File: src/rtl/text_entry_pkg.sv
// ============================================================================
// Module   : text_entry_pkg
// Purpose  : Shared constants and FSM state type for the text entry writer.
// Revision : 1.0
// ============================================================================
`default_nettype none

package text_entry_pkg;

    localparam int         NUM_SLOTS           = 7;
    localparam logic [3:0] CHECK_IDLE          = 4'hF;
    localparam int         DEFAULT_BLANK_INDEX = 36;
    localparam int         DEFAULT_CHAR_COUNT  = 37;

    typedef enum logic [1:0] {
        IDLE  = 2'd0,
        WRITE = 2'd1,
        GAP   = 2'd2
    } state_t;

endpackage

`default_nettype wire

File: src/rtl/text_entry_writer_if.sv
// ============================================================================
// Module   : text_entry_writer_if
// Purpose  : Slot-write bus from the text entry writer to the effect blocks.
// Revision : 1.0
// ============================================================================
`default_nettype none

interface text_entry_writer_if;

    logic [3:0] check;
    logic [6:0] text_index;
    logic       busy;

    modport master (output check, output text_index, output busy);
    modport slave  (input  check, input  text_index, input  busy);

endinterface

`default_nettype wire

File: src/rtl/btn_debounce.sv
// ============================================================================
// Module   : btn_debounce
// Purpose  : 2-FF synchroniser, level debouncer and one-cycle press pulse.
// Revision : 1.0
// ============================================================================
`default_nettype none

module btn_debounce #(
    parameter int DEBOUNCE_CYCLES = 500000
) (
    input  logic clk,
    input  logic rst,
    input  logic key_n,
    output logic press
);

    localparam int CW = $clog2(DEBOUNCE_CYCLES + 1);

    logic          r_sync1;
    logic          r_sync2;
    logic          r_stable;
    logic [CW-1:0] r_cnt;
    logic          r_press;

    // Counter only runs while the synced level disagrees with the accepted one
    always_ff @(posedge clk or posedge rst) begin
        if (rst) begin
            r_sync1  <= 1'b1;
            r_sync2  <= 1'b1;
            r_stable <= 1'b1;
            r_cnt    <= '0;
            r_press  <= 1'b0;
        end else begin
            r_sync1 <= key_n;
            r_sync2 <= r_sync1;
            r_press <= 1'b0;
            if (r_sync2 == r_stable) begin
                r_cnt <= '0;
            end else if (r_cnt == CW'(DEBOUNCE_CYCLES - 1)) begin
                r_stable <= r_sync2;
                r_cnt    <= '0;
                r_press  <= ~r_sync2;
            end else begin
                r_cnt <= r_cnt + 1'b1;
            end
        end
    end

    assign press = r_press;

endmodule

`default_nettype wire

File: src/rtl/text_entry_writer.sv
// ============================================================================
// Module   : text_entry_writer
// Purpose  : Button-driven 7-character editor that sweeps its buffer onto the
//            shared (check, text_index) slot-write bus on commit.
// Revision : 1.0
// ============================================================================
`default_nettype none

module text_entry_writer
    import text_entry_pkg::*;
#(
    parameter int DEBOUNCE_CYCLES = 500000,
    parameter int CHAR_COUNT      = DEFAULT_CHAR_COUNT,
    parameter int BLANK_INDEX     = DEFAULT_BLANK_INDEX,
    parameter int AUTO_COMMIT     = 0
) (
    input  logic                       clk,
    input  logic                       rst,
    input  logic                       key_next_n,
    input  logic                       key_inc_n,
    input  logic                       key_dec_n,
    input  logic                       key_commit_n,
    text_entry_writer_if.master        bus,
    output logic [2:0]                 cursor,
    output logic [6:0]                 edit_char
);

    logic [3:0] w_keys_n;
    logic [3:0] w_press;
    logic       w_next;
    logic       w_inc;
    logic       w_dec;
    logic       w_req;

    logic [6:0] r_buf [NUM_SLOTS];
    logic [2:0] r_cursor;
    state_t     r_state;
    logic [2:0] r_slot;
    logic       r_pending;
    logic       r_init;
    logic [3:0] r_check;
    logic [6:0] r_text;
    logic       r_busy;

    assign w_keys_n = {key_commit_n, key_dec_n, key_inc_n, key_next_n};

    generate
        for (genvar gi = 0; gi < 4; gi++) begin : g_btn
            btn_debounce #(
                .DEBOUNCE_CYCLES (DEBOUNCE_CYCLES)
            ) u_btn (
                .clk   (clk),
                .rst   (rst),
                .key_n (w_keys_n[gi]),
                .press (w_press[gi])
            );
        end
    endgenerate

    assign w_next = w_press[0];
    assign w_inc  = w_press[1] & ~w_press[2];
    assign w_dec  = w_press[2] & ~w_press[1];
    // r_init turns the first cycle after reset into a blank-buffer publish
    assign w_req  = w_press[3] | r_init | ((AUTO_COMMIT != 0) & (w_inc | w_dec));

    always_ff @(posedge clk or posedge rst) begin
        if (rst) begin
            for (int i = 0; i < NUM_SLOTS; i++) begin
                r_buf[i] <= 7'(BLANK_INDEX);
            end
            r_cursor <= '0;
        end else begin
            if (w_inc) begin
                r_buf[r_cursor] <= (r_buf[r_cursor] == 7'(CHAR_COUNT - 1)) ?
                                   7'd0 : r_buf[r_cursor] + 7'd1;
            end
            if (w_dec) begin
                r_buf[r_cursor] <= (r_buf[r_cursor] == 7'd0) ?
                                   7'(CHAR_COUNT - 1) : r_buf[r_cursor] - 7'd1;
            end
            if (w_next) begin
                r_cursor <= (r_cursor == 3'(NUM_SLOTS - 1)) ? 3'd0 : r_cursor + 3'd1;
            end
        end
    end

    always_ff @(posedge clk or posedge rst) begin
        if (rst) begin
            r_state   <= IDLE;
            r_slot    <= '0;
            r_pending <= 1'b0;
            r_init    <= 1'b1;
            r_check   <= CHECK_IDLE;
            r_text    <= '0;
            r_busy    <= 1'b0;
        end else begin
            r_init <= 1'b0;
            case (r_state)
                IDLE: begin
                    if (w_req) begin
                        r_state   <= WRITE;
                        r_slot    <= '0;
                        r_check   <= 4'd0;
                        r_text    <= r_buf[0];
                        r_busy    <= 1'b1;
                        r_pending <= 1'b0;
                    end
                end
                WRITE: begin
                    if (w_req) begin
                        r_pending <= 1'b1;
                    end
                    if (r_slot == 3'(NUM_SLOTS - 1)) begin
                        r_state <= GAP;
                        r_check <= CHECK_IDLE;
                    end else begin
                        r_slot  <= r_slot + 3'd1;
                        r_check <= {1'b0, r_slot + 3'd1};
                        r_text  <= r_buf[r_slot + 3'd1];
                    end
                end
                GAP: begin
                    // Any number of requests seen during the sweep yield one rerun
                    if (r_pending | w_req) begin
                        r_state   <= WRITE;
                        r_slot    <= '0;
                        r_check   <= 4'd0;
                        r_text    <= r_buf[0];
                        r_pending <= 1'b0;
                    end else begin
                        r_state <= IDLE;
                        r_busy  <= 1'b0;
                    end
                end
                default: begin
                    r_state <= IDLE;
                    r_check <= CHECK_IDLE;
                    r_busy  <= 1'b0;
                end
            endcase
        end
    end

    assign bus.check      = r_check;
    assign bus.text_index = r_text;
    assign bus.busy       = r_busy;
    assign cursor         = r_cursor;
    assign edit_char      = r_buf[r_cursor];

endmodule

`default_nettype wire
File: src/flat_wrapper.sv
// flat-port wrapper written by rule: the top's interface ports become plain ports
module text_entry_writer_flat import text_entry_pkg::*;
#(
    parameter int DEBOUNCE_CYCLES = 500000,
    parameter int CHAR_COUNT      = DEFAULT_CHAR_COUNT,
    parameter int BLANK_INDEX     = DEFAULT_BLANK_INDEX,
    parameter int AUTO_COMMIT     = 0
)
  (clk, rst, key_next_n, key_inc_n, key_dec_n, key_commit_n, cursor, edit_char, bus_check, bus_text_index, bus_busy);
  text_entry_writer_if bus_i ();
  input  logic clk;
  input  logic rst;
  input  logic key_next_n;
  input  logic key_inc_n;
  input  logic key_dec_n;
  input  logic key_commit_n;
  output logic [2:0] cursor;
  output logic [6:0] edit_char;
  output wire logic [$bits(bus_i.check)-1:0] bus_check;
  output wire logic [$bits(bus_i.text_index)-1:0] bus_text_index;
  output wire logic [$bits(bus_i.busy)-1:0] bus_busy;
  assign bus_check = bus_i.check;
  assign bus_text_index = bus_i.text_index;
  assign bus_busy = bus_i.busy;
  text_entry_writer #(.DEBOUNCE_CYCLES(DEBOUNCE_CYCLES), .CHAR_COUNT(CHAR_COUNT), .BLANK_INDEX(BLANK_INDEX), .AUTO_COMMIT(AUTO_COMMIT)) u_core (.clk(clk), .rst(rst), .key_next_n(key_next_n), .key_inc_n(key_inc_n), .key_dec_n(key_dec_n), .key_commit_n(key_commit_n), .bus(bus_i), .cursor(cursor), .edit_char(edit_char));
endmodule
File: config.mk
export PLATFORM = asap7
export DESIGN_NAME = text_entry_writer_flat
export DESIGN_NICKNAME = d
export VERILOG_FILES = /design/src/rtl/text_entry_pkg.sv /design/src/rtl/text_entry_writer_if.sv /design/src/rtl/btn_debounce.sv /design/src/rtl/text_entry_writer.sv /design/src/flat_wrapper.sv
export SDC_FILE = /design/constraint.sdc
export NUM_CORES = 1
export LEC_CHECK = 0
export BUFFER_PORTS_ARGS = -buffer_cell BUFx2_ASAP7_75t_R
export CORE_ASPECT_RATIO = 0.75
export CORE_UTILIZATION = 63
export CORNER = BC
export CTS_BUF_LIST = BUFx16f_ASAP7_75t_R
export CTS_CLUSTER_DIAMETER = 8
export DETAILED_ROUTE_END_ITERATION = 10
export PLACE_DENSITY = 0.8
export SLEW_MARGIN = 20
export SYNTH_ARGS = -nofsm -noshare
export SYNTH_HDL_FRONTEND = slang
export SYNTH_HIERARCHICAL = 1
export SYNTH_MINIMUM_KEEP_SIZE = 0
export SYNTH_SLANG_ARGS = --single-unit
File: constraint.sdc
# times in ps, capacitances in fF
create_clock -name clk -period 300 [get_ports clk]
set_input_delay 30 -clock clk [delete_from_list [all_inputs] [get_ports clk]]
set_output_delay 30 -clock clk [all_outputs]
set_load 1 [all_outputs]
File: asap7_excerpts/config.mk
# Some lines of asap7/config.mk
# A value set with ?= is a default, which the design's own settings replace.
export DONT_USE_CELLS          = *x1p*_ASAP7* *xp*_ASAP7*
export DONT_USE_CELLS          += SDF* ICG*
export IO_PLACER_H             ?= M4
export IO_PLACER_V             ?= M5
export MIN_ROUTING_LAYER       ?= M2
export MIN_CLK_ROUTING_LAYER   ?= M4
export MAX_ROUTING_LAYER       ?= M7
File: asap7_excerpts/tech.lef
# Some lines of asap7/lef/asap7_tech_1x_201209.lef
LAYER M2
  TYPE ROUTING ;
  DIRECTION HORIZONTAL ;
  WIDTH 0.018 ;
  PITCH 0.045 0.036 ;
END M2
LAYER M3
  TYPE ROUTING ;
  DIRECTION VERTICAL ;
  PITCH 0.036 ;
  WIDTH 0.018 ;
END M3
LAYER M4
  TYPE ROUTING ;
  DIRECTION HORIZONTAL ;
  PITCH 0.048 ;
  WIDTH 0.024 ;
END M4
LAYER M5
  TYPE ROUTING ;
  DIRECTION VERTICAL ;
  PITCH 0.048 ;
  WIDTH 0.024 ;
END M5
LAYER M6
  TYPE ROUTING ;
  DIRECTION HORIZONTAL ;
  PITCH 0.064 ;
  WIDTH 0.032 ;
END M6
LAYER M7
  TYPE ROUTING ;
  DIRECTION VERTICAL ;
  PITCH 0.064 ;
  WIDTH 0.032 ;
  TYPE ROUTING ;
  DIRECTION VERTICAL ;
END M7
# Some lines of asap7/lef/asap7sc7p5t_28_R_1x_220121a.lef
SITE asap7sc7p5t
  CLASS CORE ;
  SIZE 0.054 BY 0.270 ;
END asap7sc7p5t
File: asap7_excerpts/setRC.tcl
# Some lines of asap7/setRC.tcl
# kohm/um and fF/um, for estimates until the routed wires are extracted.
set_layer_rc -layer M2 -resistance 4.62311E-02 -capacitance 1.84542E-01
set_layer_rc -layer M3 -resistance 3.63251E-02 -capacitance 1.53955E-01
set_layer_rc -layer M4 -resistance 2.03083E-02 -capacitance 1.89434E-01
set_layer_rc -layer M5 -resistance 1.93005E-02 -capacitance 1.71593E-01
set_layer_rc -layer M6 -resistance 1.18619E-02 -capacitance 1.76146E-01
set_layer_rc -layer M7 -resistance 1.25311E-02 -capacitance 1.47030E-01
set_wire_rc -signal -resistance 3.23151E-02 -capacitance 1.73323E-01
set_wire_rc -clock -resistance 5.13971E-02 -capacitance 1.44549E-01
File: asap7_excerpts/cells.lib
/* Parts of the Liberty data used for synthesis and timing (excerpt, values as in the source). It
   holds, for a selection of cell families, the type with the most instances after synthesis of run
   1. Some cells of the worst setup path after synthesis of run 1 are included. Some of that path's
   arcs have their delay table, in full. Where several tables fit an arc's edges, the slowest sets
   its delay; tables that set no delay on this path are left out. Units and nominal conditions, the
   same in each file, are given once. Other cells, attributes and tables are omitted. */
/* asap7/lib/NLDM/asap7sc7p5t_INVBUF_RVT_FF_nldm_220122.lib.gz */
library (asap7sc7p5t_INVBUF_RVT_FF_nldm_211120) {
  delay_model : table_lookup;
  capacitive_load_unit (1,ff);
  leakage_power_unit : "1pW";
  time_unit : "1ps";
  voltage_unit : "1V";
  nom_temperature : 0;
  nom_voltage : 0.77;
  operating_conditions (PVT_0P77V_0C) {
    process : 1;
    temperature : 0;
    voltage : 0.77;
  }
  cell (INVx1_ASAP7_75t_R) {
    area : 0.04374;
    leakage_power () {
      value : 32.6162;
    }
    pin (Y) {
      direction : output;
      function : "!A";
    }
    pin (A) {
      direction : input;
      capacitance : 0.683716;
    }
  }
}
/* asap7/lib/NLDM/asap7sc7p5t_OA_RVT_FF_nldm_211120.lib.gz */
library (asap7sc7p5t_OA_RVT_FF_nldm_211120) {
  lu_table_template (delay_template_7x7_x1) {
    variable_1 : input_net_transition;
    variable_2 : total_output_net_capacitance;
  }
  cell (OA211x2_ASAP7_75t_R) {
    area : 0.11664;
    leakage_power () {
      value : 109.87;
    }
    pin (Y) {
      direction : output;
      function : "(A1 * B * C) + (A2 * B * C)";
      timing () {
        related_pin : "C";
        timing_sense : positive_unate;
        timing_type : combinational;
        when : "(A1 * A2 * B)";
        cell_fall (delay_template_7x7_x1) {
          index_1 ("5, 10, 20, 40, 80, 160, 320");
          index_2 ("1.44, 2.88, 5.76, 11.52, 23.04, 46.08, 92.16");
          values ( \
            "27.1437, 30.0481, 34.6625, 42.3958, 56.3538, 83.3534, 137.074", \
            "28.6706, 31.5883, 36.2155, 43.9349, 57.895, 84.929, 138.605", \
            "31.9513, 34.8739, 39.486, 47.2416, 61.2327, 88.2592, 141.959", \
            "39.046, 41.9706, 46.5695, 54.2892, 68.2576, 95.2904, 148.977", \
            "51.105, 54.2167, 59.0118, 66.8086, 80.8461, 107.709, 161.442", \
            "68.6112, 72.0345, 77.2663, 85.5249, 99.8177, 126.838, 180.398", \
            "94.7547, 98.6063, 104.514, 113.382, 128.08, 155.176, 208.584" \
          );
        }
      }
    }
    pin (A1) {
      direction : input;
      capacitance : 0.541166;
    }
    pin (A2) {
      direction : input;
      capacitance : 0.570419;
    }
    pin (B) {
      direction : input;
      capacitance : 0.437017;
    }
    pin (C) {
      direction : input;
      capacitance : 0.447261;
    }
  }
}
/* asap7/lib/NLDM/asap7sc7p5t_SIMPLE_RVT_FF_nldm_211120.lib.gz */
library (asap7sc7p5t_SIMPLE_RVT_FF_nldm_250407) {
  lu_table_template (delay_template_7x7) {
    variable_1 : input_net_transition;
    variable_2 : total_output_net_capacitance;
  }
  cell (AND3x1_ASAP7_75t_R) {
    area : 0.08748;
    cell_leakage_power : 64.4823;
    leakage_power () {
      value : 64.4823;
    }
    pin (Y) {
      direction : output;
      function : "(A * B * C)";
    }
    pin (A) {
      direction : input;
      capacitance : 0.653322;
    }
    pin (B) {
      direction : input;
      capacitance : 0.612447;
    }
    pin (C) {
      direction : input;
      capacitance : 0.645417;
    }
  }
  cell (NAND2x1_ASAP7_75t_R) {
    area : 0.08748;
    cell_leakage_power : 73.0228;
    leakage_power () {
      value : 73.0228;
    }
    pin (Y) {
      direction : output;
      function : "(!A) + (!B)";
    }
    pin (A) {
      direction : input;
      capacitance : 1.07898;
    }
    pin (B) {
      direction : input;
      capacitance : 1.08055;
    }
  }
  cell (OR5x1_ASAP7_75t_R) {
    area : 0.11664;
    pin (Y) {
      direction : output;
      function : "(A) + (B) + (C) + (D) + (E)";
      timing () {
        related_pin : "C";
        timing_sense : positive_unate;
        timing_type : combinational;
        cell_fall (delay_template_7x7) {
          index_1 ("5, 10, 20, 40, 80, 160, 320");
          index_2 ("0.72, 1.44, 2.88, 5.76, 11.52, 23.04, 46.08");
          values ( \
            "29.7342, 32.9143, 38.0693, 46.563, 61.2939, 88.5743, 141.993", \
            "30.6795, 33.8577, 39.0094, 47.5047, 62.2355, 89.54, 142.947", \
            "32.4741, 35.6496, 40.7989, 49.2955, 64.0319, 91.3211, 144.733", \
            "35.7405, 38.9704, 44.1566, 52.6885, 67.4474, 94.7496, 148.139", \
            "40.6715, 43.9765, 49.3429, 58.0988, 73.124, 100.549, 154.001", \
            "48.8954, 52.3934, 57.9426, 66.8773, 82.0493, 109.69, 163.447", \
            "62.9215, 66.7393, 72.7266, 82.1166, 97.534, 125.382, 179.063" \
          );
        }
      }
    }
    pin (A) {
      direction : input;
      capacitance : 0.56734;
    }
    pin (B) {
      direction : input;
      capacitance : 0.522478;
    }
    pin (C) {
      direction : input;
      capacitance : 0.520474;
    }
    pin (D) {
      direction : input;
      capacitance : 0.52088;
    }
    pin (E) {
      direction : input;
      capacitance : 0.561649;
    }
  }
}
/* asap7/lib/NLDM/asap7sc7p5t_SEQ_RVT_FF_nldm_220123.lib */
library (asap7sc7p5t_SEQ_RVT_FF_nldm_220123) {
  cell (DFFASRHQNx1_ASAP7_75t_R) {
    area : 0.37908;
    leakage_power () {
      value : 190.671;
    }
    pin (QN) {
      direction : output;
      function : "IQN";
    }
    pin (CLK) {
      direction : input;
      capacitance : 0.503152;
    }
    pin (D) {
      direction : input;
      capacitance : 0.623429;
    }
    pin (RESETN) {
      direction : input;
      capacitance : 0.802909;
    }
    pin (SETN) {
      direction : input;
      capacitance : 1.16446;
    }
    ff (IQN,IQNN) {
      clear : "!SETN";
      clocked_on : "CLK";
      next_state : "!D";
      preset : "!RESETN";
    }
  }
}
; ---- After elaboration in Yosys (flattened, before gate mapping)
; Cells that the tools add are included.
[word_totals]
ff_bits = 163
word_cells = 148
output_inout_bits = 22
in_bits = 6
[classes]
eq_ne = 19
n_reduce_logical = 13
n_lt_le_gt_ge = 3
n_addsub = 8
bitwise = 17
n_mux = 53
[op_table]
columns = operator, count
row1 = $mux 19, 8
row2 = $bwmux 49, 2
row3 = $mux 49, 2
row4 = $add 19x1->19 const B, 4
row5 = $eq 19x19->1 const B, 4
row6 = $mux 7, 10
row7 = $bmux 7 s3, 2
row8 = $demux 7 s3, 1
row9 = $pmux 7 s3, 1
row10 = $mux 1, 13
row11 = $mux 3, 4
row12 = $mux 4, 3
row13 = $pmux 4 s3, 1
row14 = $reduce_and 2->1, 6
row15 = $not 1->1, 11
row16 = $pmux 3 s3, 1
row17 = $ge 4x4->1 const B, 2
row18 = $ne 2x1->1 const B, 4
row19 = $not 3->4, 2
row20 = $reduce_and 4->1, 2
row21 = $add 7x1->7 const B, 1
row22 = $eq 7x6->1 const B, 1
row23 = $logic_not 7->1, 1
row24 = $sub 7x1->7 const B, 1
row25 = other kinds (16), 26

; ---- Longest topological paths before layout
; Gate-level depths: netlist of run 1.
[logic_depth]
word_depth = 10
mapped_depth = 10
ltp_nobuf = 8

; ---- By module
; The synthesis of run 1 kept the hierarchy.
[by_module_without_submodules]
columns = module, cells_each, area_per_inst_um2, instances
row1 = text_entry_writer, 563, 75.174, 1
row2 = btn_debounce, 115, 18.240, 4

; ---- Least setup slack after synthesis of run 1
; Ideal clock, no wire load.
[synth_timing]
kind = register -> register
startpoint = register u_core.r_cursor[0] (netlist: u_core/cursor[0])
endpoint = register u_core/r_buf[42] (netlist name)
path_slack_ps = 34.3
arrival_ps = 259.8
path_stages_with_launch = 9
required_time_ps = 294.1
path_cell_list = DFFASRHQNx1 INVx1 BUFx3 OA211x2 OR4x1 AO211x2 OR5x1 AND2x2 AO222x2
[synth_between]
elab_chain_cells = 10
[synth_lines]
columns = element, line_no
row1 = "start, declared", text_entry_writer.sv:36  ; logic [2:0] r_cursor;
row2 = "start signal, assigned", text_entry_writer.sv:82  ; r_cursor <= (r_cursor == 3'(NUM_SLOTS - 1)) ? 3'd0 : r_cursor + 3'd1;
row3 = $not 3->4 (*), --
row4 = $bmux 7 s3, --
row5 = $mux 7 (not written as such) (2 in series), --
row6 = $add 7x1->7 or $eq 7x6->1 (tied branches), "text_entry_writer.sv:75, text_entry_writer.sv:74"
row7 = $mux 7, text_entry_writer.sv:74  ; r_buf[r_cursor] <= (r_buf[r_cursor] == 7'(CHAR_COUNT - 1)) ?
row8 = $bwmux 49, text_entry_writer.sv:74
row9 = $mux 49, text_entry_writer.sv:73  ; if (w_inc) begin
row10 = $bwmux 49, text_entry_writer.sv:78  ; r_buf[r_cursor] <= (r_buf[r_cursor] == 7'd0) ?
row11 = $mux 49 (*), text_entry_writer.sv:77  ; if (w_dec) begin
row12 = "end signal, assigned by index", text_entry_writer.sv:69  ; r_buf[i] <= 7'(BLANK_INDEX);
row13 = "end signal, assigned by index", text_entry_writer.sv:74
row14 = "end signal, assigned by index", text_entry_writer.sv:78
row15 = "end, declared", text_entry_writer.sv:35  ; logic [6:0] r_buf [NUM_SLOTS];
; Mark *: on every way between the ends. The rest lies on a longest branch, timed or not. The select of a mux whose other input is x is not followed.
; A chain may end at the register's enable or synchronous reset.

; ---- Final worst setup path of run 1
[layout_timing]
startpoint = register u_core.r_cursor[1] (netlist: u_core/cursor[1])
endpoint = register u_core/r_buf[42] (netlist name)
; The elaborated chain is that of the path after synthesis.

; ---- The excerpt's cells in the synthesized netlist of run 1
[synth_cell_usage]
columns = cell, count, total_area_um2
row1 = DFFASRHQNx1, 163, 61.790
row2 = INVx1, 124, 5.424
row3 = AND3x1, 71, 6.211
row4 = NAND2x1, 63, 5.511
row5 = OA211x2, 55, 6.415
row6 = OR5x1, 13, 1.516
row7 = types not in the excerpt (37), 534, 61.265
row8 = all cells, 1023, 148.133

; ---- Cell delays on the worst setup path before layout of run 1
; Ideal clock, no wire load.
[synth_path_start]
kind = register -> register
launch_clock_arrival_ps = 0.0
[synth_arcs]
columns = cell, pins, edge_in_out, in_slew_ps, output_load_fF, cell_delay_ps
row1 = DFFASRHQNx1, CLK->QN, rise->rise, 0.0, 3.49, 46.8
row2 = INVx1, A->Y, rise->fall, 30.9, 1.71, 12.7
row3 = BUFx3, A->Y, fall->fall, 15.5, 5.75, 19.8
row4 = OA211x2, C->Y, fall->fall, 12.9, 1.84, 30.4
row5 = OR4x1, C->Y, fall->fall, 12.3, 1.94, 30.8
row6 = AO211x2, A2->Y, fall->fall, 16.2, 6.17, 26.4
row7 = OR5x1, C->Y, fall->fall, 19.4, 2.42, 39.0
row8 = AND2x2, B->Y, fall->fall, 20.3, 4.00, 22.6
row9 = AO222x2, A2->Y, fall->fall, 13.4, 0.62, 31.2
[synth_capture]
arrival_ps = 259.8
required_time_ps = 294.1
path_slack_ps = 34.3

==> results_dict.tcl, run 1 <==
set metrics [dict create \
    cp.required_ps 341 \
    coreArea_um2 229 \
    synth_cells 1023 \
    ir_drop_mv 7.25 \
    crit_path_end_kind "flop" \
    drive_above_1_share 0.287 \
    swShare 0.355 \
    p_per_area_nw_per_um2 13600 \
    fin_skew_ps 6.00 \
    layout_common_cells "DFFASRHQNx1, TIEHIx1, INVx1" \
    grt_first_pass_wirelength_mm 4.80 \
    fin_crit_sh 1.02 \
    violations "negative setup slack" \
    cts_buffers 17 \
    cap_violations 0 \
    dr_wl_m3_mm 1.43 \
    switchingPower_mw 0.804 \
    cts.path.max_buffers 2 \
    drc_errors 0 \
    async_flop_share 1.00 \
    slew_headroom 0.528 \
    clk_pin_slew_ps 14 \
    start_util 0.647 \
    num_io_pins 28 \
    outcome "complete, but fails checks" \
    cp-start-kind "flop" \
    dp_hpwl_mm 2.22 \
    synth_top_area_cell "DFFASRHQNx1" \
    p_int_mw 1.46 \
    finalHoldViolCount 0 \
    critPathArrivalTime_ps 346 \
    wl_m2_mm 1.11 \
    antenna_cells 0 \
    crit_type "flop to flop" \
    ys.flop_type "DFFASRHQNx1" \
    grt_pass1_vias 9128 \
    slowest_delay_ps 41 \
    nFillCells 1110 \
    fin_ws_ps -5.16 \
    maxSlewViolCount 0 \
    synth-simple-area-share 0.260 \
    place_congestion 0.648 \
    yosysTopAreaCellShare 0.417 \
    grt-ovfl-total 0 \
    p_clk_frac 0.433 \
    tightest_slew_ps 151 \
    wirelength_mm 3.08 \
    finalSetupViolations 6 \
    synth_xor_xnor_area_share 0.0314 \
    crit_chain "BUFx8 > INVx5 > AND3x1 > OR3x1 > NAND2x2 > INVx2 > OR4x2 > AND2x2 > AO222x2" \
    rsz0062_at_grt "no" \
    rows 48 \
    synth_comb_area_leader "simple AND/OR/NAND/NOR gates" \
    m4RoutedLength_um 488 \
    synth.ff_latch_count 163 \
    syn_avg_cell_area_um2 0.145 \
    grt_max_degree 44 \
    seqPwrFrac 0.276 \
    ys_top_cells_by_area "DFFASRHQNx1, OA211x2, AND3x1" \
    first_pass_iters 4 \
    seq_area_frac_synth 0.417 \
    wire_per_inst_um 2.34 \
    via_count 10800 \
    die_w_um 19.7 \
    cellLeakagePower_nw 86.5 \
    critPathSlowestCell "OR4x2" \
    cts_tree "done" \
    routed_via_density 8.23 \
    cp_max_fo 43 \
    synth_fa_ha_area_frac 0 \
    htreeDepth 4 \
    drt.antenna.violating_nets 0 \
    finalPower_mw 2.27 \
    max_freq_mhz 3280 \
    fin_crit_ps 305 \
    min_path_type "input port to flop" \
    drt_iter0_markers 404 \
    areaGrowthSynthToFinish_pct 12.7 \
    p_comb_frac 0.291 \
    cts_root_buffer "BUFx16f" \
    die_area_um2 301 \
    die-height_um 15.3 \
    cts_num_sinks 163 \
    port-buffer-count 27 \
    clock_latency_ps 50 \
    fin_nets 1212 \
    ys_warn_count 37 \
    synth_compound_area_frac 0.227 \
    track_usage 0.125 \
    setup_tns_ps -19.4 \
    synth_cell_types 43 \
    synth_area_um2 148 \
]
==> state kept, by name, summed over array words and instances (netlist names) <==
| signal | cells |
|---|---|
| u_core/g_btn.u_btn/r_sync1 | 4 |
| u_core/bus.text_index | 7 |
| u_core/g_btn.u_btn/press | 4 |
| u_core/r_slot | 3 |
| u_core/r_pending | 1 |
| u_core/r_state | 2 |
| u_core/g_btn.u_btn/r_stable | 4 |
| u_core/bus.check | 4 |
| u_core/g_btn.u_btn/r_sync2 | 4 |
| u_core/r_init | 1 |
| u_core/cursor | 3 |
| u_core/r_buf | 49 |
| u_core/bus.busy | 1 |
| u_core/g_btn.u_btn/r_cnt | 76 |
==> critical path, delay by kind of cell, from the launching register on <==
kind,cells,cell delay (ps)
simple gates,5,135
buf+inv,3,64
flops,1,40
compound gates,1,31
==> routing by layer <==
metal	vias up	track usage
M1	3836	-
M2	5985	0.323
M3	939	0.234
M4	62	0.0390
M5	2	0.0221
M6	0	0
M7	-	0
==> cells by family (layout without fill, tap and decap cells) <==
| kind of cell | after synthesis | in the layout |
|---|---|---|
| AOI/OAI and AO/OA | 248 | 248 |
| xor gates and xnor gates | 29 | 29 |
| buffers and inverters | 170 | 208 |
| DFF | 163 | 163 |
| other | 6 | 164 |
| and+or+nand+nor | 407 | 407 |
==> worst paths after layout <==
check	depth (start not counted)	slack [ps]	end	start
max in group asynchronous	4	191	u_core/bus.text_index[3]$_DFFE_PP0P_	rst
hold reg to reg	1	29	u_core/g_btn[0].u_btn/r_sync2$_DFF_PP1_	u_core/g_btn[0].u_btn/r_sync1$_DFF_PP1_
setup / recovery	9	-5	u_core/r_buf[42]$_DFF_PP0_	u_core/cursor[1]$_DFFE_PP0P_
min in group asynchronous	2	8	u_core/g_btn[0].u_btn/r_cnt[18]$_DFF_PP0_	rst
setup reg to reg	9	-5	u_core/r_buf[42]$_DFF_PP0_	u_core/cursor[1]$_DFFE_PP0P_
hold / removal	3	2	u_core/g_btn[1].u_btn/r_sync1$_DFF_PP1_	key_inc_n
==> cell type report <==
type                    instances  area [um2]  share of cell area
clock buffers                  17        5.45              0.0327
clock inverters                15        3.30              0.0197
inverters                     126        5.60              0.0335
multi-input cells             684        76.8               0.460
flip-flops and latches        163        61.8               0.370
well taps                      96        2.80              0.0168
tie cells                     164        7.17              0.0430
repair buffers                 50        4.07              0.0244
==> power groups by stage <==
| stage | Clock [mW] | Sequential (mW) | Combinational, mW |
|---|---|---|---|
| 2_1_floorplan | 0 | 0.630 | 0.556 |
| 3_3_place_gp | 0 | 0.636 | 0.648 |
| 3_5_place_dp | 0 | 0.636 | 0.655 |
| 4_1_cts | 0.987 | 0.625 | 0.658 |
| 5_1_grt | 1.01 | 0.628 | 0.692 |
| 6_report | 0.980 | 0.626 | 0.661 |
==> cells in the mapped netlist, types with 5 or more instances <==
cell type      n
DFFASRHQNx1  163
INVx1        124
AND3x1        71
NAND2x1       63
AND2x2        62
OA211x2       55
OR3x1         51
NOR2x1        50
AO21x1        35
OAI21x1       33
AO221x1       31
BUFx2         31
OR2x2         25
AO31x2        20
OA21x2        17
XNOR2x2       16
NOR3x1        14
OR5x1         13
XOR2x2        13
AOI21x1       12
OR4x2         12
AO222x2       11
AND5x1        10
OR4x1         10
AND4x1         9
AO211x2        8
OR2x4          8
OA31x2         7
BUFx3          6
BUFx6f         6
AO22x1         5
AOI22x1        5
TIEHIx1        5
==> stage by stage <==
step                      hold WS (ps)  setup slack (ps)  std cells  utilization  instance area [um2]
after detailed placement          31.1            -0.168       1274        0.688                  157
after CTS                       0.0730              3.10       1314        0.729                  167
final                             1.62             -5.16       1315        0.730                  167
after global routing             0.892             0.887       1315        0.730                  167
after floorplan                   20.0              34.3       1181            -                  155
after global placement            31.0              5.46       1274        0.688                  157
==> what timing repair did <==
action                     in CTS  in global routing
setup endpoints to repair       4                 11
resized for setup               1                  4
setup buffers                   0                  1
pin swaps                       0                  1
hold buffers                    8                  0
hold endpoints to repair        4                  0
No activity file was read; power rests on OpenSTA's default activity.
==> run 2: changes to the inputs <==
==> constraint.sdc (replaced) <==
# times in ps, capacitances in fF
create_clock -name clk -period 340 [get_ports clk]
set_input_delay 34 -clock clk [delete_from_list [all_inputs] [get_ports clk]]
set_output_delay 34 -clock clk [all_outputs]
set_load 1 [all_outputs]
==> run 2 against run 1 <==
  * The run now ends clean
  * Sequential share of layout area up 0.14 points
  * Wire length decreased by 1.3%
  * Largest cell class unchanged
  * First-iteration DRC count is 19% lower
  * Cell area shrank 0.38%
  * Register-to-register slack improved by 37 ps
  * Critical path type is now flop to primary output
  * Die area did not move
==> results_dict.tcl, run 2 (same netlist as run 1, synthesis figures left out) <==
set metrics [dict create \
    wl_m2_mm 1.10 \
    coreArea_um2 229 \
    start_util 0.647 \
    areaGrowthSynthToFinish_pct 12.3 \
    max_freq_mhz 3240 \
    grt_first_pass_wirelength_mm 4.79 \
    cap_violations 0 \
    cts_setup_buffers 0 \
    crit_path_end_kind "primary output" \
    ff2ff_setup_slack_ps 32 \
    nFillCells 1123 \
    setup_tns_ps 0 \
    layout_common_cells "DFFASRHQNx1, TIEHIx1, INVx1" \
    finalHoldViolCount 0 \
    crit_type "flop to primary output" \
    first_pass_iters 4 \
    cts_tree "done" \
    die_area_um2 301 \
    fin_crit_ps 308 \
    track_usage 0.125 \
    antenna_cells 0 \
    min_path_type "input port to flop" \
    rsz0062_at_grt "no" \
    htreeDepth 4 \
    critPathArrivalTime_ps 274 \
    place_congestion 0.661 \
    clk_pin_slew_ps 14 \
    grt-ovfl-total 0 \
    port-buffer-count 27 \
    drive_above_1_share 0.283 \
    m4RoutedLength_um 465 \
    drt.antenna.violating_nets 0 \
    maxSlewViolCount 0 \
    cp-start-kind "flop" \
    fin_crit_sh 0.907 \
    cts_root_buffer "BUFx16f" \
    wirelength_mm 3.04 \
    fin_area_um2 166 \
    dp_hpwl_mm 2.21 \
    final_cells 1310 \
    rows 48 \
    cts.path.max_buffers 2 \
    via_count 10500 \
    dr_wl_m3_mm 1.44 \
    p_per_area_nw_per_um2 12000 \
    dp_cells 1270 \
    fin_nets 1207 \
    holdWs_ps 7.26 \
    slew_headroom 0.534 \
    tightest_slew_ps 149 \
    cts_num_sinks 163 \
    grt_max_degree 44 \
    ir_drop_mv 5.67 \
    num_io_pins 28 \
    grt_pass1_vias 9152 \
    drt_iter0_markers 329 \
    drc_errors 0 \
    cts_buffers 17 \
    cts_resized 0 \
    routed_via_density 8.04 \
    wire_per_inst_um 2.32 \
    largest_register_ffs 76 \
    cp_max_fo 17 \
    regMostFlops "u_core/g_btn.u_btn/r_cnt" \
    die-height_um 15.3 \
    cellLeakagePower_nw 85.8 \
    die_w_um 19.7 \
    fin_skew_ps 5.86 \
    finalSetupViolations 0 \
    outcome "complete, no violations" \
    cp.required_ps 306 \
    place_area_um2 157 \
    clock_latency_ps 50 \
]
## run 2: changes by cell type in the layout (fill, tap and decap cells not counted), sizes merged
cell / delta
BUF: -5
## run 2: critical path, cell delays in order, from the launching register on
cell and delay [ps]:
DFFASRHQNx1 43, INVx1 38, OA211x2 51, OR3x1 32, NAND2x1 23, INVx1 16, BUFx2 19
## run 2: repair_timing
| item | 4_1_cts | 5_1_grt |
|---|---|---|
| setup endpoints to repair | 0 | 0 |
| hold endpoints to repair | 4 | 0 |
| hold buffers | 8 | 0 |
## run 2: path summary, 6_finish.rpt
check	end	depth (start not counted)	startpoint
max	edit_char[5]	6	u_core/cursor[0]$_DFFE_PP0P_
min	u_core/g_btn[0].u_btn/r_sync1$_DFF_PP1_	3	key_next_n
max reg2reg	u_core/r_buf[42]$_DFF_PP0_	9	u_core/cursor[1]$_DFFE_PP0P_
min reg2reg	u_core/g_btn[3].u_btn/r_sync2$_DFF_PP1_	1	u_core/g_btn[3].u_btn/r_sync1$_DFF_PP1_
max in group asynchronous	u_core/r_buf[33]$_DFF_PP1_	3	rst
min in group asynchronous	u_core/r_buf[11]$_DFF_PP0_	2	rst
## run 2: per-layer routing
layer  up-vias  track usage  share of wire
M1        3826            -              -
M2        5808        0.317           0.36
M3         851        0.236           0.47
M4          46       0.0433           0.15
M5           0       0.0194          0.013
M6           0            0              0
M7           -            0              0
## run 2: where the power goes
part           internal (mW)  total (mW)  leakage, nW  switching (mW)
Clock                  0.493       0.862         6.88           0.369
Sequential             0.511       0.551         16.8          0.0402
Combinational          0.283       0.586         62.1           0.303
Total                   1.29        2.00         85.8           0.713
## run 2: area by class of cell
cell class	instances	area, um2	area share
Sequential cell	163	61.8	0.372
Tie cell	164	7.17	0.0431
Clock inverter	15	3.24	0.0195
Clock buffer	17	5.45	0.0328
Multi-Input combinational cell	684	76.8	0.462
Tap cell	96	2.80	0.0168
Inverter	126	5.55	0.0334
Timing Repair Buffer	45	3.54	0.0213
## run 2: per-stage QoR
stage	utilization	setup slack (ps)	power, mW
4_1_cts	0.727	35.9	2.00
2_1_floorplan	-	74.3	1.05
5_1_grt	0.727	24.9	2.06
3_3_place_gp	0.686	47.9	1.13
3_5_place_dp	0.686	44.3	1.14
6_report	0.727	31.5	2.00
==> run 3: changes to the inputs <==
--- a/config.mk
+++ b/config.mk
@@ -5,6 +5,7 @@
 export SDC_FILE = /design/constraint.sdc
 export NUM_CORES = 1
 export LEC_CHECK = 0
+export ABC_AREA = 1
 export BUFFER_PORTS_ARGS = -buffer_cell BUFx2_ASAP7_75t_R
 export CORE_ASPECT_RATIO = 0.75
 export CORE_UTILIZATION = 63
==> run 3 against run 2 <==
  * Wire length rose by 2.6%
  * Sequential share of layout area fell by 2.6 points
  * Clock skew rose by 0.16 ps
  * Combinational power fell by 56%
  * Setup slack got worse by 4.9 ps
  * Die area rose by 7.2%
  * Maximum frequency fell by 1.6%
  * Critical path depth rose by 6
  * Cell count rose by 16%
  * Area after synthesis rose by 8.1%
  * Critical path type is now flop to flop
  * Critical endpoint is now u_core/r_buf[36]$_DFF_PP0_
  * Highest routed layer is now M6
==> results_dict.tcl, run 3 <==
set metrics [dict create \
    outcome "complete, no violations" \
    cts_tree "done" \
    die_w_um 20.4 \
    fin_crit_ps 313 \
    htreeDepth 4 \
    endpoint "u_core/r_buf[36]$_DFF_PP0_" \
    cts_buffers 17 \
    setup_tns_ps 0 \
    rr_worst_depth 12 \
    dp_cells 1474 \
    critPathTopFamily "simple AND/OR/NAND/NOR gates" \
    crit_chain "INVx2 > NOR2x2 > INVx1 > OAI21x1 > OAI21x1 > NAND2x2 > INVx2 > NAND2x2 > NOR2x2 > NAND3x2 > OAI21x1 > OAI21x1" \
    drive_above_1_share 0.141 \
    critPathSlowestCell "DFFASRHQNx1" \
    fin_nets 1413 \
    start_util 0.646 \
    clock_latency_ps 50 \
    r2r_start "u_core/cursor[0]$_DFFE_PP0P_" \
    crit_top_cell "OAI21x1" \
    cp-start-kind "flop" \
    wire_per_inst_um 2.05 \
    crit_path_end_kind "flop" \
    cts.path.max_buffers 2 \
    rows 50 \
    fin_crit_sh 0.922 \
    grt-ovfl-total 0 \
    cp_num_buf_inv 3 \
    seq_area_frac_synth 0.386 \
    clk_pin_slew_ps 10 \
    ff2ff_setup_slack_ps 27 \
    areaGrowthSynthToFinish_pct 11.7 \
    ir_drop_mv 6.22 \
    drc_errors 0 \
    place_area_um2 171 \
    finalHoldViolCount 0 \
    tightest_slew_ps 153 \
    final_common_cell "INVx1" \
    grt_first_pass_wirelength_mm 4.98 \
    synth.ff_latch_count 163 \
    r2r-end "u_core/r_buf[36]$_DFF_PP0_" \
    synth_area_um2 160 \
    track_usage 0.122 \
    final_cells 1519 \
    largest_register_ffs 76 \
    critPathArrivalTime_ps 346 \
    rsz0062_at_grt "no" \
    min_path_type "input port to flop" \
    num_io_pins 28 \
    ys.flop_type "DFFASRHQNx1" \
    finalSetupViolations 0 \
    cp_max_fo 19 \
    cts_resized 0 \
    multi_input_area_um2 86.4 \
    ys_warn_count 37 \
    fin_area_um2 179 \
    crit_type "flop to flop" \
    drt_iter0_markers 218 \
    slew_headroom 0.523 \
    synth_most_common_cell "INVx1" \
    via_count 11000 \
    cp.required_ps 372 \
    synth_cell_types 35 \
    async_flop_share 1.00 \
    drt.antenna.violating_nets 0 \
    slowest_delay_ps 47 \
    fin_skew_ps 6.02 \
    grt_pass1_vias 9777 \
    grt_max_degree 34 \
    yosysTopAreaCellShare 0.386 \
    nFillCells 1300 \
    seqCellArea_um2 61.8 \
    syn_avg_cell_area_um2 0.133 \
    place_congestion 0.599 \
    cap_violations 0 \
    max_freq_mhz 3190 \
    ys_top_cells_by_area "DFFASRHQNx1, NOR2x1, NAND2x1" \
    routed_via_density 7.25 \
    wirelength_mm 3.12 \
    die-height_um 15.8 \
    port-buffer-count 27 \
    cts_root_buffer "BUFx16f" \
    maxSlewViolCount 0 \
    antenna_cells 0 \
    crit_start "u_core/cursor[0]$_DFFE_PP0P_" \
    cellLeakagePower_nw 88.6 \
    cp_num_cells 12 \
    cts_num_sinks 163 \
    synth_top_area_cell "DFFASRHQNx1" \
    layout_common_cells "INVx1, NOR2x1, DFFASRHQNx1, TIEHIx1, NAND2x1" \
    p_per_area_nw_per_um2 8840 \
    die_area_um2 323 \
    coreArea_um2 248 \
    dp_hpwl_mm 2.32 \
    synth_cells 1203 \
    regMostFlops "u_core/g_btn.u_btn/r_cnt" \
    first_pass_iters 4 \
    ys_top_cells_by_count "INVx1, NOR2x1, DFFASRHQNx1" \
]
run 3: how the worst min path moves through the flow:
stage,slack (ps),endpoint,cells past startpoint,from
2_1_floorplan,24,u_core/g_btn[0].u_btn/r_sync1$_DFF_PP1_,0,key_next_n
3_3_place_gp,31,u_core/g_btn[2].u_btn/r_sync2$_DFF_PP1_,1,u_core/g_btn[2].u_btn/r_sync1$_DFF_PP1_
3_5_place_dp,31,u_core/g_btn[0].u_btn/r_sync2$_DFF_PP1_,1,u_core/g_btn[0].u_btn/r_sync1$_DFF_PP1_
4_1_cts,3,u_core/g_btn[3].u_btn/r_sync1$_DFF_PP1_,3,key_commit_n
5_1_grt,4,u_core/g_btn[3].u_btn/r_sync1$_DFF_PP1_,3,key_commit_n
6_report,7,u_core/g_btn[3].u_btn/r_sync1$_DFF_PP1_,3,key_commit_n
run 3: through the flow:
step | util | hold WS (ps) | setup WS, ps | power (mW)
5_1_grt | 0.722 | 3.82 | 11.4 | 1.62
2_1_floorplan | - | 24.0 | 78.6 | 0.712
3_5_place_dp | 0.689 | 31.5 | 14.5 | 0.760
3_3_place_gp | 0.689 | 31.2 | 19.0 | 0.759
4_1_cts | 0.720 | 2.55 | 11.3 | 1.58
6_report | 0.722 | 6.65 | 26.6 | 1.58
run 3: timing repair:
action	in CTS	in global routing
endpoints found under the hold margin	4	0
hold buffers	8	0
endpoints found under the setup margin	0	7
setup buffers	0	6
run 3: worst register-to-register path: stages, from the launching register on:
cell and delay [ps]:
DFFASRHQNx1 47, INVx2 34, NOR2x2 26, INVx1 17, OAI21x1 12, OAI21x1 12, NAND2x2 21, INVx2 15
NAND2x2 12, NOR2x2 14, NAND3x2 30, OAI21x1 40, OAI21x1 17
run 3: layer usage:
layer  wire, um  GRT usage
M7            0          0
M6            1          0
M5           44     0.0204
M4          431     0.0336
M3         1490      0.234
M2         1160      0.310
run 3: cells by family (layout without fill, tap and decap cells):
group	after synthesis	after routing	synth area share
flip-flops	163	163	0.386
other	6	164	0.00164
AO/OA/AOI/OAI	252	252	0.182
buffers and inverters	235	293	0.0735
AND/OR/NAND/NOR	524	524	0.334
XOR/XNOR	23	23	0.0230
run 3: where the power goes:
part | internal [mW] | switching [mW] | total, mW
Sequential | 0.473 | 0.0273 | 0.501
Combinational | 0.0777 | 0.178 | 0.256
Clock | 0.483 | 0.343 | 0.826
Total | 1.03 | 0.548 | 1.58
run 3: final cells by class:
cell class / instances / share of cell area
Timing Repair Buffer: 49 / 0.0221
Inverter: 213 / 0.0538
Tap cell: 100 / 0.0163
Clock inverter: 14 / 0.00937
Clock buffer: 17 / 0.0305
Multi-Input combinational cell: 799 / 0.483
Sequential cell: 163 / 0.345
Tie cell: 164 / 0.0401
